--- src/rtl/display_pkg.sv ---
// Shared constants for the 7-segment scanner: segment bit positions and the hex decode table.
// Purely declarative, no logic and no latency.
// No flow control; consumers index the table combinationally.
package display_pkg;

  // Bit positions inside the 8-bit indicator bus ({dp,g,f,e,d,c,b,a})
  localparam int SEG_A  = 0;
  localparam int SEG_B  = 1;
  localparam int SEG_C  = 2;
  localparam int SEG_D  = 3;
  localparam int SEG_E  = 4;
  localparam int SEG_F  = 5;
  localparam int SEG_G  = 6;
  localparam int SEG_DP = 7;

  localparam logic [6:0] SEG_OFF = 7'h00;

  // Active-high gfedcba patterns for hex digits 0..F
  localparam logic [6:0] HEX_SEG [16] = '{
    7'h3F, 7'h06, 7'h5B, 7'h4F, 7'h66, 7'h6D, 7'h7D, 7'h07,
    7'h7F, 7'h6F, 7'h77, 7'h7C, 7'h39, 7'h5E, 7'h79, 7'h71
  };

endpackage

--- src/rtl/hex_to_seg7.sv ---
// Hex nibble to active-high gfedcba segment pattern.
// Combinational, zero latency.
// No flow control; polarity and blanking are handled by the caller.
module hex_to_seg7
  import display_pkg::*;
(
  input  logic [3:0] value,
  output logic [6:0] seg
);

  assign seg = HEX_SEG[value];

endmodule

--- src/rtl/seg_scan_display.sv ---
// Time-multiplexed 7-segment driver: digit storage, slot prescaler, guard band, leading-zero blanking.
// Outputs registered one cycle after prescaler/scan_index/storage; writes show on the second cycle.
// No backpressure: writes are accepted every cycle, out-of-range indices are dropped.
module seg_scan_display
  import display_pkg::*;
#(
  parameter int DIGITS         = 8,
  parameter int SCAN_DIV       = 50000,
  parameter int GUARD          = 1,
  parameter int SEG_ACTIVE_LOW = 0,
  parameter int SEL_ACTIVE_LOW = 0,
  localparam int IDX_W         = (DIGITS > 1) ? $clog2(DIGITS) : 1
) (
  input  logic              clk,
  input  logic              reset,
  input  logic              wr_en,
  input  logic [IDX_W-1:0]  wr_index,
  input  logic [3:0]        wr_value,
  input  logic              wr_dp,
  input  logic              clear,
  input  logic              blank_lz,
  output logic [7:0]        indicator,
  output logic [DIGITS-1:0] indicator_choice,
  output logic [IDX_W-1:0]  scan_index,
  output logic              frame_tick
);

  localparam int PW = $clog2(SCAN_DIV);
  localparam logic [7:0]        SEG_INV = (SEG_ACTIVE_LOW != 0) ? 8'hFF : 8'h00;
  localparam logic [DIGITS-1:0] SEL_INV = (SEL_ACTIVE_LOW != 0) ? {DIGITS{1'b1}} : {DIGITS{1'b0}};

  logic [3:0]        val_q [DIGITS];
  logic              dp_q  [DIGITS];
  logic [PW-1:0]     presc;
  logic              presc_wrap;
  logic              last_digit;
  logic              in_guard;
  logic [DIGITS-1:0] lz_blank;
  logic              zero_run;
  logic [3:0]        cur_val;
  logic              cur_dp;
  logic              cur_blank;
  logic [6:0]        cur_seg;
  logic [7:0]        nxt_ind;
  logic [DIGITS-1:0] nxt_sel;

  assign presc_wrap = (presc == PW'(SCAN_DIV - 1));
  assign last_digit = (scan_index == IDX_W'(DIGITS - 1));
  assign in_guard   = (int'(presc) < GUARD);

  // Digit registers: reset and clear wipe everything, otherwise one in-range entry is written
  always_ff @(posedge clk) begin
    for (int i = 0; i < DIGITS; i++) begin
      if (reset || clear) begin
        val_q[i] <= 4'd0;
        dp_q[i]  <= 1'b0;
      end else if (wr_en && (int'(wr_index) == i)) begin
        val_q[i] <= wr_value;
        dp_q[i]  <= wr_dp;
      end
    end
  end

  // Slot prescaler and digit scan counter; frame_tick marks the wrap back to digit 0
  always_ff @(posedge clk) begin
    if (reset) begin
      presc      <= '0;
      scan_index <= '0;
      frame_tick <= 1'b0;
    end else begin
      frame_tick <= presc_wrap && last_digit;
      if (presc_wrap) begin
        presc      <= '0;
        scan_index <= last_digit ? '0 : scan_index + IDX_W'(1);
      end else begin
        presc <= presc + PW'(1);
      end
    end
  end

  // Leading-zero mask: a digit blanks when it and every higher digit hold zero (never digit 0)
  always_comb begin
    zero_run = 1'b1;
    lz_blank = '0;
    for (int k = DIGITS - 1; k >= 0; k--) begin
      zero_run    = zero_run && (val_q[k] == 4'd0);
      lz_blank[k] = blank_lz && (k != 0) && zero_run;
    end
  end

  assign cur_val   = val_q[scan_index];
  assign cur_dp    = dp_q[scan_index];
  assign cur_blank = lz_blank[scan_index];

  hex_to_seg7 u_dec (
    .value (cur_val),
    .seg   (cur_seg)
  );

  // Next indicator/select pair for the current slot, both taken from the same digit
  always_comb begin
    nxt_ind = 8'h00;
    nxt_sel = '0;
    if (!in_guard) begin
      nxt_sel         = DIGITS'(1) << scan_index;
      nxt_ind[6:0]    = cur_blank ? SEG_OFF : cur_seg;
      nxt_ind[SEG_DP] = cur_dp;
    end
  end

  // Output registers with polarity applied; reset forces everything to the inactive level
  always_ff @(posedge clk) begin
    if (reset) begin
      indicator        <= SEG_INV;
      indicator_choice <= SEL_INV;
    end else begin
      indicator        <= nxt_ind ^ SEG_INV;
      indicator_choice <= nxt_sel ^ SEL_INV;
    end
  end

endmodule

--- config.mk ---
export PLATFORM = ihp-sg13g2
export DESIGN_NAME = seg_scan_display
export DESIGN_NICKNAME = d
export VERILOG_FILES = /design/src/rtl/display_pkg.sv /design/src/rtl/hex_to_seg7.sv /design/src/rtl/seg_scan_display.sv
export SDC_FILE = /design/constraint.sdc
export NUM_CORES = 1
export LEC_CHECK = 0
export BUFFER_PORTS_ARGS = -buffer_cell sg13g2_buf_1
export CORE_ASPECT_RATIO = 2
export CORE_MARGIN = 18
export CORE_UTILIZATION = 55
export DETAILED_ROUTE_END_ITERATION = 10
export GPL_TIMING_DRIVEN = 0
export PLACE_DENSITY = 0.77
export SYNTH_ARGS = -nofsm -noshare
export SYNTH_HDL_FRONTEND = slang
export SYNTH_SLANG_ARGS = --single-unit
--- constraint.sdc ---
create_clock -name clk -period 1.8 [get_ports clk]
set_input_delay 0.18 -clock clk [delete_from_list [all_inputs] [get_ports clk]]
set_output_delay 0.18 -clock clk [all_outputs]
set_load 0.02 [all_outputs]
Word level (Yosys, flattened, before mapping)
Memory sizes are Yosys's and may differ from the RTL's. A register that Yosys moved wholly into a read port is not among the register bits.
Cells that the tools add are included.

storage, ports and cells
  logic and storage cells = 119
  output and inout bits = 20
  memory bits (read-only) = 112
  bits in writable memories = 40
  bits in registers = 28
  memories = 3

memory list
  name             depth  width  read ports  clocked after Yosys merged registers in  write ports  line                    text
  (no name shown)  16     7      1           1                                        0            hex_to_seg7.sv:11       assign seg = HEX_SEG[value];
  val_q            8      4      8           1                                        8            seg_scan_display.sv:32  logic [3:0] val_q [DIGITS];
  dp_q             8      1      1           1                                        8            seg_scan_display.sv:33  logic dp_q [DIGITS];

cells by class
  order comparisons = 2
  mux-type cells = 47
  shift-type cells = 1
  reductions and logical operators = 34
  equality and inequality tests = 9
  $add $sub $neg = 2
  bitwise logic cells = 17

operators by type and width
  kind                   count
  $mux 1                 35
  $mux 4                 8
  $logic_not 4->1        7
  $logic_and 1x1->1      22
  $add 16x1->16 const B  1
  $eq 16x16->1 const B   1
  $lt 16x1->1 const B    1
  $or 1x1->1             16
  $eq 3x3->1 const B     5
  $mux 3                 3
  $shl 1x3->8 const A    1
  $eq 3x2->1 const B     2
  $not 4->5              1
  $lt 3x4->1 const B     1
  $reduce_or 2->1        2
  $add 3x1->3 const B    1
  $bmux 1 s3             1
  $eq 3x1->1 const B     1
  $logic_not 3->1        1
  $reduce_or 3->1        1
  $logic_or 1x1->1       1

Depth between registers and ports, before layout
Gate-level depths: netlist of run 1.
An unclocked memory read counts as a cell.

  depth after elaboration = 12
  mapped depth = 7
  mapped depth without buffers = 5

By module
A second synthesis of run 1 with hierarchy kept.

unflattened totals
  cells, all modules = 395
  area, all modules = 7,226.8 µm²

by module, submodules not included
  module            cells an instance  instances  area each (µm²)  seq. area each (µm²)
  seg_scan_display  358                1          6,851.2          3,870.1
  hex_to_seg7       37                 1          375.6            0.0

Worst setup path after synthesis of run 1
Ideal clock, no wire load.

  path kind = register to register
  start point = reg (tool-made name)
  end point = reg indicator[0]
  buffers on the path = 2
  slack = 0.657 ns
  library setup time = 0.138 ns
  arrival time = 1.005 ns
  stages on the path, launching flop included = 8
  period minus slack after synthesis = 1.143 ns
  data required time = 1.662 ns
  path through = dfrbpq_1 buf_16 mux4_1 mux2_1 buf_8 xnor2_1 o21ai_1 a221oi_1

RTL lines
  element           line                    text
  end: declaration  seg_scan_display.sv:22  output logic [7:0] indicator,

==> results of run 1 <==
-- flip-flops by register name, summed over array words and instances (netlist names), named ones only --
| signal | cells |
|---|---|
| indicator_choice | 8 |
| val_q | 32 |
| scan_index | 3 |
| presc | 16 |
| indicator | 8 |
| frame_tick | 1 |
| dp_q | 8 |
-- layout by cell type, fill, tap and decap left out --
cell / netlist / final
nand2_2: 1 / 1
buf_16: 1 / 17
nand3_1: 25 / 25
mux2_1: 5 / 5
mux4_1: 10 / 10
buf_4: 3 / 3
buf_2: 4 / 5
nand2b_1: 5 / 5
and2_1: 2 / 2
nand2_1: 68 / 68
nor2_2: 1 / 1
dfrbpq_1: 79 / 79
xnor2_1: 9 / 9
tiehi: 1 / 79
a22oi_1: 1 / 1
and4_1: 1 / 1
o21ai_1: 48 / 48
nor2_1: 34 / 34
buf_8: 2 / 3
a21oi_1: 5 / 5
nor4_1: 14 / 14
or3_1: 2 / 2
nor2b_2: 1 / 1
inv_2: 1 / 1
a221oi_1: 6 / 6
buf_1: 11 / 61
nor3_2: 2 / 2
inv_1: 14 / 15
nand3b_1: 1 / 1
nor4_2: 3 / 3
or2_1: 4 / 4
xor2_1: 10 / 10
nand4_1: 5 / 5
nor3_1: 6 / 6
-- cell type report --
cell class	instances	area, µm²
Buffer	21	252
Clock buffer	17	749
Clock inverter	1	5.44
Fill cell	588	3900
Inverter	15	83.5
Multi-Input combinational cell	269	2840
Sequential cell	79	3870
Tie cell	79	573
Timing Repair Buffer	51	372
-- worst max path at each step --
stage                         from            to  slack [ns]  cells past startpoint
after floorplan           register  indicator[0]        0.66                      7
after global placement       reset   val_q[4][0]        0.54                      6
after detailed placement  register  indicator[0]        0.04                      9
after CTS                 register  indicator[0]        0.03                      9
after global routing      register  indicator[0]        0.09                      9
final                     register  indicator[0]        0.16                      9
-- per-layer routing --
layer	vias up	global-route usage, %	wire, µm
Metal5	-	0	16
Metal1	1626	-	-
Metal2	1428	27.5	8120
Metal3	151	9.12	4070
Metal4	2	0.747	1260
-- power groups by stage --
stage	logic (mW)	registers [mW]	clock network, mW
after floorplan	0.0684	2.45	0
after global placement	0.113	2.44	0
after detailed placement	0.122	2.44	0
after CTS	0.123	2.42	1.90
after global routing	0.140	2.42	1.96
final	0.125	2.42	1.87
-- timing repair --
action	CTS	global route
gates resized for setup	0	1
setup endpoints to repair	0	5
hold buffers	0	0
-- stage by stage --
step / total power [mW] / instances / hold slack, ns / util, %
2_1_floorplan: 2.52 / 463 / 0.266 / -
3_3_place_gp: 2.56 / 493 / 0.276 / 61.9
3_5_place_dp: 2.56 / 514 / 0.283 / 63.2
4_1_cts: 4.44 / 532 / 0.0127 / 69.1
5_1_grt: 4.52 / 532 / 0.0256 / 69.1
6_report: 4.42 / 532 / 0.0291 / 69.1
-- logic make-up (layout without fill, tap and decap cells) --
family,Yosys count,count (layout),share of synthesized area [%]
AO/OA/AOI/OAI,60,60,8.21
XOR/XNOR,19,19,3.91
buffers and inverters,36,105,4.76
flip-flops,79,79,54.9
multiplexers,15,15,6.69
other,1,79,0.103
AND/OR/NAND/NOR,175,175,21.5
==> impl_results.md, run 1 <==
* Setup repair after global routing missed its margin: false
* Logic gate share of total power at 2.8%
* Final worst path period need at 1.64 ns
* Die Wd at 116 µm
* Synth unique cells at 34
* Clock sinks at just under 80
* Cell Chain, Critical Path: buf_16 -> buf_2 -> mux4_1 -> mux2_1 -> buf_8 -> buf_1 -> xnor2_1 -> o21ai_1 -> a221oi_1
* Worst Hold End: scan_index[0]
* Vias post-DR at 3,207
* CP Launch Type: register
* Count of final max-slew check failures at 0
* Clk pin slew, worst setup/hold paths at 0.03 ns
* IO Port Bufs at 30
* First-pass DRT Iterations at 4
* RePlAce Congestion at 0.530
* Final setup viols at 0
* R2R Path End: indicator[0]
* Vias in the first global route at approximately 3,100
* MaxCap Viol Count at 0
* Syn Area/Cell at 18.3 µm²
* GRT Resource Usage Total at about 8.7%
* Max Fanout on Critical Path at 8
* Core Area at 12,700 µm²
* WS Path Type: register to register
* R2R Setup Slk at 0.16 ns
* Worst hold start: reset
* Net Sw Frac at 14.5%
* Seq cells post-synth at 79
* Tap Count at 0
* Starting Density at 55.8%
* Hold Crit Depth at 2
* Post-synthesis instance total at 385
* First-pass GRT wire length at 21,200 µm
* Period utilization at 90.8%
* Worst EP arrival at 1.79 ns
* CTS tree: done
* Clk Latency, worst-skew pair at 0.30 ns
* Layout cell share with drive strength beyond 1 at roughly 7%
* Largest net degree at the start of global routing at 17
* Routed WL per cell at around 25 µm
* Post-synth top cells: 79 x dfrbpq_1, 68 x nand2_1, 48 x o21ai_1
* Status: complete, but fails checks
* TritonCTS Buffers at 17
* CP top delay family: buffers and inverters
* Sequential share of the synthesized area at 54.9%
* Rows at 42
* Seq pwr share at between 50% and 60%
* Critical path's largest stage delay at 0.29 ns
* DP Area at 7990 µm²
* Hold WC Path Type: primary input to register
* Post-CTS setup buffers at 0
* PD cells at 505 nW/µm²
* Net Sw Power at 0.640 mW
* Leakage at roughly 300 nW
* CP max-delay cell: mux4_1
* Top-area cell type share of the netlist area at 54.9%
* Fin worst setup slack at 0.165 ns
* Final ANT Viol Nets at 0
* Failing checks: max-fanout violations
* Post-route DRC at 0
* Finished Cell Area at slightly below 9000 µm²
* Placement Setup Slack at 0.0441 ns
* Synth top area cells: dfrbpq_1 55%, nand2_1 7.0%, o21ai_1 6.2%
* Final hold vios at 0
* Setup TNS at 0 ns
* Initial drt markers at 242
* Syn. warnings at 1
* Clock skew at 0.00514 ns
* WP buf/inv at 4
* Crit. End Element: register
* Htree depth at 4
* Synth Flop Type: dfrbpq_1
* Root Buffer Master: buf_8
* Max-fanout violation count at 1
* I/O Pins at 33
* Clk buf depth at 2
* Worst-Margin Slew at 0.333 ns
* GRT overflow at 0
* Die Height at about 200 µm
* Antenna diode count at 0
* Clk pwr share at 42.3%
* Worst EP required at approximately 2.0 ns
* Dpl hpwl at 11,000 µm
* Max IR drop VDD at 6.82 mV
* Leading area contributor after synthesis: dfrbpq_1
* Initial antenna violation count at 0
* Synth-to-Final Area Change at 24.0%
* Relative slew slack at 86.7%
* Top-count cell post-synth: dfrbpq_1
* Die ar. at 22,800 µm²
* Worst-case reg-to-reg path depth at 9
* Internal Power at 3.78 mW
* Vias per cell at 6.03
* Final-stage net count at 546
* Post-Syn Area at 7050 µm²
* Max Freq at 612 MHz
* Routed WL at around 13,000 µm
Power figures use the tool's default switching activity.
==> inputs of run 2 (changes only) <==
--- a/config.mk
+++ b/config.mk
@@ -8,10 +8,12 @@
 export BUFFER_PORTS_ARGS = -buffer_cell sg13g2_buf_1
 export CORE_ASPECT_RATIO = 2
 export CORE_MARGIN = 18
-export CORE_UTILIZATION = 55
+export CORE_UTILIZATION = 40
+export CTS_BUF_LIST = sg13g2_buf_4
+export CTS_CLUSTER_SIZE = 4
 export DETAILED_ROUTE_END_ITERATION = 10
 export GPL_TIMING_DRIVEN = 0
-export PLACE_DENSITY = 0.77
+export PLACE_DENSITY = 0.59
 export SYNTH_ARGS = -nofsm -noshare
 export SYNTH_HDL_FRONTEND = slang
 export SYNTH_SLANG_ARGS = --single-unit
==> run 2 against run 1 <==
  * The run still ends with max-fanout violations unresolved
  * Total power decreased by 26%
  * Largest cell class unchanged
  * Critical path depth unchanged
  * Clock skew about the same
  * Sequential power about the same
  * Via count decreased by 2.7%
  * First-iteration DRC count decreased by 9.1%
==> impl_results.md, run 2 (synthesis results as in run 1) <==
* Clk Latency, worst-skew pair at 0.29 ns (about the same)
* Largest net degree at the start of global routing at 17 (unchanged)
* Htree depth at 4 (unchanged)
* Max-fanout violation count at 1 (unchanged)
* WS Path Type: register to register
* Placement Setup Slack at 0.0240 ns (-0.0201 ns)
* Finished Cell Area at 8260 µm² (-5.6%)
* Cell Chain, Critical Path: buf_16 -> buf_2 -> mux4_1 -> mux2_1 -> buf_8 -> buf_1 -> xnor2_1 -> o21ai_1 -> a221oi_1
* Hold slack at 0.120 ns (+0.0911 ns)
* IO Port Bufs at 30 (unchanged)
* Worst-Margin Slew at 0.385 ns (+0.0515 ns)
* Tap Count at 0 (unchanged)
* Status: complete, but fails checks
* Initial antenna violation count at 0 (unchanged)
* CP top delay family: buffers and inverters
* Leakage at 592 nW (+99%)
* Synth-to-Final Area Change at 17.1%
* Final hold vios at 0 (unchanged)
* Final setup viols at 0 (unchanged)
* Layout cell share with drive strength beyond 1 at 6.94% (-0.013 points)
* PD cells at 394 nW/µm² (-22%)
* Count of final max-slew check failures at 0 (unchanged)
* GRT Resource Usage Total at 6.71% (-2.0 points)
* DP Area at 7990 µm² (unchanged)
* Multi-input logic area at 2840 µm² (unchanged)
* Metal4 wire len at 1490 µm (+19%)
* Regs by FF count: val_q x32, presc x16
* Clock sinks at 79 (unchanged)
* Starting Density at 40.7% (-15 points)
* Fin worst setup slack at 0.159 ns (-0.00626 ns)
* Routed WL per cell at 25.7 µm (+1.5%)
* First-pass DRT Iterations at 4 (unchanged)
* Die Wd at 130 µm (+12%)
* Antenna diode count at 0 (unchanged)
* Core Area at 17,300 µm² (+37%)
* Vias in the first global route at 3,045 (-2.0%)
* Final ANT Viol Nets at 0 (unchanged)
* Setup TNS at 0 ns (unchanged)
* Root Buffer Master: buf_4
* Clock skew at 0.00538 ns (+0.000241 ns)
* Relative slew slack at 84.7% (-2.1 points)
* CP max-delay cell: mux4_1
* Commonest non-fill, non-tap cells in the layout: 79 x dfrbpq_1, 79 x tiehi, 68 x nand2_1
* Max IR drop VDD at 4.58 mV (-33%)
* WP buf/inv at 4 (unchanged)
* Hold WC Path Type: primary input to register
* Vias post-DR at 3,120 (-2.7%)
* First-pass GRT wire length at 21,000 µm (-1.1%)
* Worst EP required at 1.95 ns (about the same)
* Final worst path period need at 1.64 ns (+0.00626 ns)
* Setup repair after global routing missed its margin: false
* Largest register FFs at 32 (unchanged)
* Max Freq at 609 MHz (-0.38%)
* Fill cells at 1,042 (+77%)
* Clk buf depth at 2 (unchanged)
* Failing checks: max-fanout violations
* CTS tree: done
* Worst EP arrival at 1.79 ns (about the same)
* Post-CTS setup buffers at 0 (unchanged)
* GRT overflow at 0 (unchanged)
* Routed WL at 13,700 µm (+1.7%)
* Metal3 WL at 4350 µm (+6.9%)
* Rows at 49 (+17%)
* Metal2 WL at 7860 µm (-3.2%)
* Critical path's largest stage delay at 0.30 ns (about the same)
* Die Height at 224 µm (+14%)
* Crit. End Element: register
* FF+latch area at 3870 µm² (unchanged)
* CP Launch Type: register
* Post-route DRC at 0 (unchanged)
* Die ar. at 29,100 µm² (+28%)
* Most flop-heavy register: val_q
* RePlAce Congestion at 0.509 (-4.0%)
* Initial drt markers at 220 (-9.1%)
* Vias per cell at 5.85 (-2.9%)
* Dpl hpwl at 11,300 µm (+2.6%)
* I/O Pins at 33 (unchanged)
* Final-stage net count at 547 (+0.18%)
* Max Fanout on Critical Path at 8 (unchanged)
* MaxCap Viol Count at 0 (unchanged)
* TritonCTS Buffers at 17 (unchanged)
* Clk pin slew, worst setup/hold paths at 0.04 ns (about the same)
* Period utilization at 91.2% (+0.35 points)
-- run 2: worst min-delay path, cell delays in order --
cell	delay, ns
buf_1	0.11
nand2_1	0.05
o21ai_1	0.04
-- run 2: metal layers --
metal	global-route usage, %	part of all wire (%)	up-vias
Metal1	-	-	1638
Metal2	20.9	57	1386
Metal3	7.30	32	96
Metal4	0.609	11	0
Metal5	0	0	-
-- run 2: per-stage QoR --
| step | total power [mW] | util, % | std cells |
|---|---|---|---|
| after floorplan | 2.52 | - | 463 |
| after global placement | 2.56 | 45.2 | 493 |
| after detailed placement | 2.57 | 46.1 | 514 |
| after CTS | 3.28 | 47.5 | 532 |
| after global routing | 3.36 | 47.6 | 533 |
| final | 3.26 | 47.6 | 533 |
-- run 2: worst paths after layout --
kind,cells after the start,from,end,slack [ns]
setup / recovery,9,register,indicator[0],0.16
setup reg to reg,9,register,indicator[0],0.16
hold reg to reg,2,dp_q[0],dp_q[0],0.30
hold / removal,3,wr_dp,dp_q[1],0.12
-- run 2: power by group --
part,internal (mW),switching [mW]
Sequential,2.40,0.00994
Clock,0.345,0.370
Combinational,0.0360,0.0903
Total,2.78,0.471
-- run 2: area by class of cell --
type	instances	share of cell area, %
multi-input combinational	269	34.4
inverter	15	1.01
buffer	21	3.05
timing repair buffer	52	4.70
sequential	79	46.9
clock buffer	17	2.99
tie	79	6.94
clock inverter	1	0.0659
-- run 2: timing repair --
| item | CTS | global route |
|---|---|---|
| setup endpoints to repair | 0 | 6 |
| hold buffers | 0 | 1 |
| gates resized for setup | 0 | 1 |
| hold endpoints to repair | 0 | 1 |
==> inputs of run 3 (changes only) <==
--- a/config.mk
+++ b/config.mk
@@ -5,7 +5,7 @@
 export SDC_FILE = /design/constraint.sdc
 export NUM_CORES = 1
 export LEC_CHECK = 0
-export BUFFER_PORTS_ARGS = -buffer_cell sg13g2_buf_1
+export BUFFER_PORTS_ARGS = -buffer_cell sg13g2_buf_2
 export CORE_ASPECT_RATIO = 2
 export CORE_MARGIN = 18
 export CORE_UTILIZATION = 40
==> run 3 against run 2 <==
  * The flow still finishes with violations (max-fanout violations)
  * Cell count did not move
  * Register-to-register slack about the same
  * Non-clock buffer count is the same
  * First-iteration DRC count is 17% lower
  * Critical path depth is the same
  * Highest routed layer is now Metal5
==> impl_results.md, run 3 (synthesis results as in run 1) <==
* Worst EP arrival at 1.80 ns (about the same)
* Max Fanout on Critical Path at 8 (unchanged)
* Total power at 3.27 mW (+0.46%)
* Max IR drop VDD at 2.76 mV (-40%)
* Vias per cell at 5.83 (-0.35%)
* Setup repair after global routing missed its margin: false
* Post-route DRC at 0 (unchanged)
* Hold WC Path Type: primary input to register
* Setup TNS at 0 ns (unchanged)
* First-pass DRT Iterations at 4 (unchanged)
* Clk pin slew, worst setup/hold paths at 0.04 ns (about the same)
* TritonCTS Buffers at 17 (unchanged)
* R2R Setup Slk at 0.14 ns (about the same)
* Clk buf depth at 2 (unchanged)
* GRT overflow at 0 (unchanged)
* Fin cells at 533 (unchanged)
* Max-fanout violation count at 1 (unchanged)
* Final hold vios at 0 (unchanged)
* Die ar. at 29,100 µm² (unchanged)
* Final worst path period need at 1.66 ns (+0.0143 ns)
* Starting Density at 40.7% (unchanged)
* GRT Resource Usage Total at 6.86% (+0.15 points)
* Antenna diode count at 0 (unchanged)
* Regs by FF count: val_q x32, presc x16
* IO Port Bufs at 30 (unchanged)
* Fin worst setup slack at 0.144 ns (-0.0143 ns)
* Period utilization at 92.0% (+0.80 points)
* PD cells at 393 nW/µm² (-0.20%)
* Worst-Margin Slew at 0.368 ns (-0.0165 ns)
* R2R Path End: indicator[0]
* Routed WL at 13,900 µm (+1.2%)
* Max Freq at 604 MHz (-0.87%)
* Commonest non-fill, non-tap cells in the layout: 79 x dfrbpq_1, 79 x tiehi, 68 x nand2_1
* Tap Count at 0 (unchanged)
* Htree depth at 4 (unchanged)
* Final ANT Viol Nets at 0 (unchanged)
* Largest net degree at the start of global routing at 17 (unchanged)
* Rows at 49 (unchanged)
* DP Area at 8040 µm² (+0.68%)
* Multi-input logic area at 2840 µm² (unchanged)
* Worst-case reg-to-reg path depth at 9 (unchanged)
* Vias post-DR at 3,109 (-0.35%)
* Die Wd at 130 µm (unchanged)
* Die Height at 224 µm (unchanged)
* Final setup viols at 0 (unchanged)
* Top Usage Layer GRT: Metal2
* MaxCap Viol Count at 0 (unchanged)
* Vias in the first global route at 3,149 (+3.4%)
* FF+latch area at 3870 µm² (unchanged)
* Crit. End Element: register
* WS Path Type: register to register
* Status: complete, but fails checks
* Relative slew slack at 85.3% (+0.66 points)
* Worst EP required at 1.95 ns (about the same)
* Finished Cell Area at 8310 µm² (+0.66%)
* Dpl hpwl at 11,300 µm (about the same)
* RePlAce Congestion at 0.505 (-0.73%)
* Count of final max-slew check failures at 0 (unchanged)
* I/O Pins at 33 (unchanged)
* Metal4 Usage GRT at 0.850% (+0.24 points)
* Most flop-heavy register: val_q
* Critical path endpoint: indicator[0]
* Critical path's largest stage delay at 0.28 ns (-0.02 ns)
* Fill cells at 1,058 (+1.5%)
* Root Buffer Master: buf_4
* Clock skew at 0.00531 ns (-0.0000683 ns)
* Initial drt markers at 182 (-17%)
* Dpl cells at 514 (unchanged)
* First-pass GRT wire length at 21,300 µm (+1.4%)
* Synth-to-Final Area Change at 17.9%
* Core Area at 17,300 µm² (unchanged)
* CTS tree: done
* Placement Setup Slack at 0.0113 ns (-0.0126 ns)
* Initial antenna violation count at 0 (unchanged)
* Metal3 Use GR at 7.88% (+0.57 points)
* Layout cell share with drive strength beyond 1 at 12.6% (+5.6 points)
* Largest register FFs at 32 (unchanged)
* CP Launch Type: register
* Clk Latency, worst-skew pair at 0.29 ns (about the same)
* Leakage at 589 nW (-0.53%)
* Final-stage net count at 547 (unchanged)
* Failing checks: max-fanout violations
* Metal2 usage at 20.6% (-0.30 points)
* CP max-delay cell: mux4_1
* Clock sinks at 79 (unchanged)
* Post-CTS setup buffers at 0 (unchanged)
* Routed WL per cell at 26.0 µm (+1.2%)
* Cell Chain, Critical Path: buf_16 -> buf_2 -> mux4_1 -> mux2_1 -> buf_8 -> buf_1 -> xnor2_1 -> o21ai_1 -> a221oi_1
-- run 3: changes by cell type in the layout (fill, tap and decap cells not counted) --
cell	previous run	this run
buf_1	61	31
buf_2	5	35
-- run 3: through the flow --
step                      utilization [%]  hold WS, ns
after floorplan                         -        0.266
after global placement               45.5        0.277
after detailed placement             46.4        0.286
after CTS                            47.9      0.00500
after global routing                 48.0       0.0593
final                                48.0       0.0864
-- run 3: repair_timing --
item,in CTS,in global routing
endpoints found under the setup margin,1,0
gates resized for setup,1,0
hold buffers,0,1
hold endpoints to repair,0,1
-- run 3: layout make-up --
type / instances / share of cell area [%]
inverters: 15 / 1.00
multi-input cells: 269 / 34.2
repair buffers: 52 / 5.33
clock inverters: 1 / 0.0655
clock buffers: 17 / 2.97
flip-flops and latches: 79 / 46.6
plain buffers: 21 / 3.03
tie cells: 79 / 6.90
-- run 3: worst max-delay path, delay by kind of cell (launching register included) --
family | cells | cell delay, ns
compound gates | 2 | 0.21
xor+xnor | 1 | 0.13
buf+inv | 4 | 0.50
flops | 1 | 0.22
mux | 2 | 0.43
-- run 3: how the worst min path moves through the flow --
stage                            from       endpoint  slack (ns)  cells after the start
after floorplan               dp_q[2]        dp_q[2]        0.27                      2
after global placement        dp_q[2]        dp_q[2]        0.28                      2
after detailed placement      dp_q[0]        dp_q[0]        0.29                      2
after CTS                       reset  scan_index[0]       0.005                      2
after global routing      wr_value[3]    val_q[4][3]        0.06                      3
final                     wr_value[3]    val_q[5][3]        0.09                      3
-- run 3: metal layers --
layer	wire, µm	vias up
Metal5	16	-
Metal4	970	4
Metal3	4420	97
Metal2	8450	1375
Metal1	-	1633
-- run 3: where the power goes --
group / internal (mW) / switching, mW / total, mW
clock network: 0.345 / 0.379 / 0.724
registers: 2.40 / 0.0105 / 2.41
logic: 0.0415 / 0.0908 / 0.132
total: 2.79 / 0.480 / 3.27
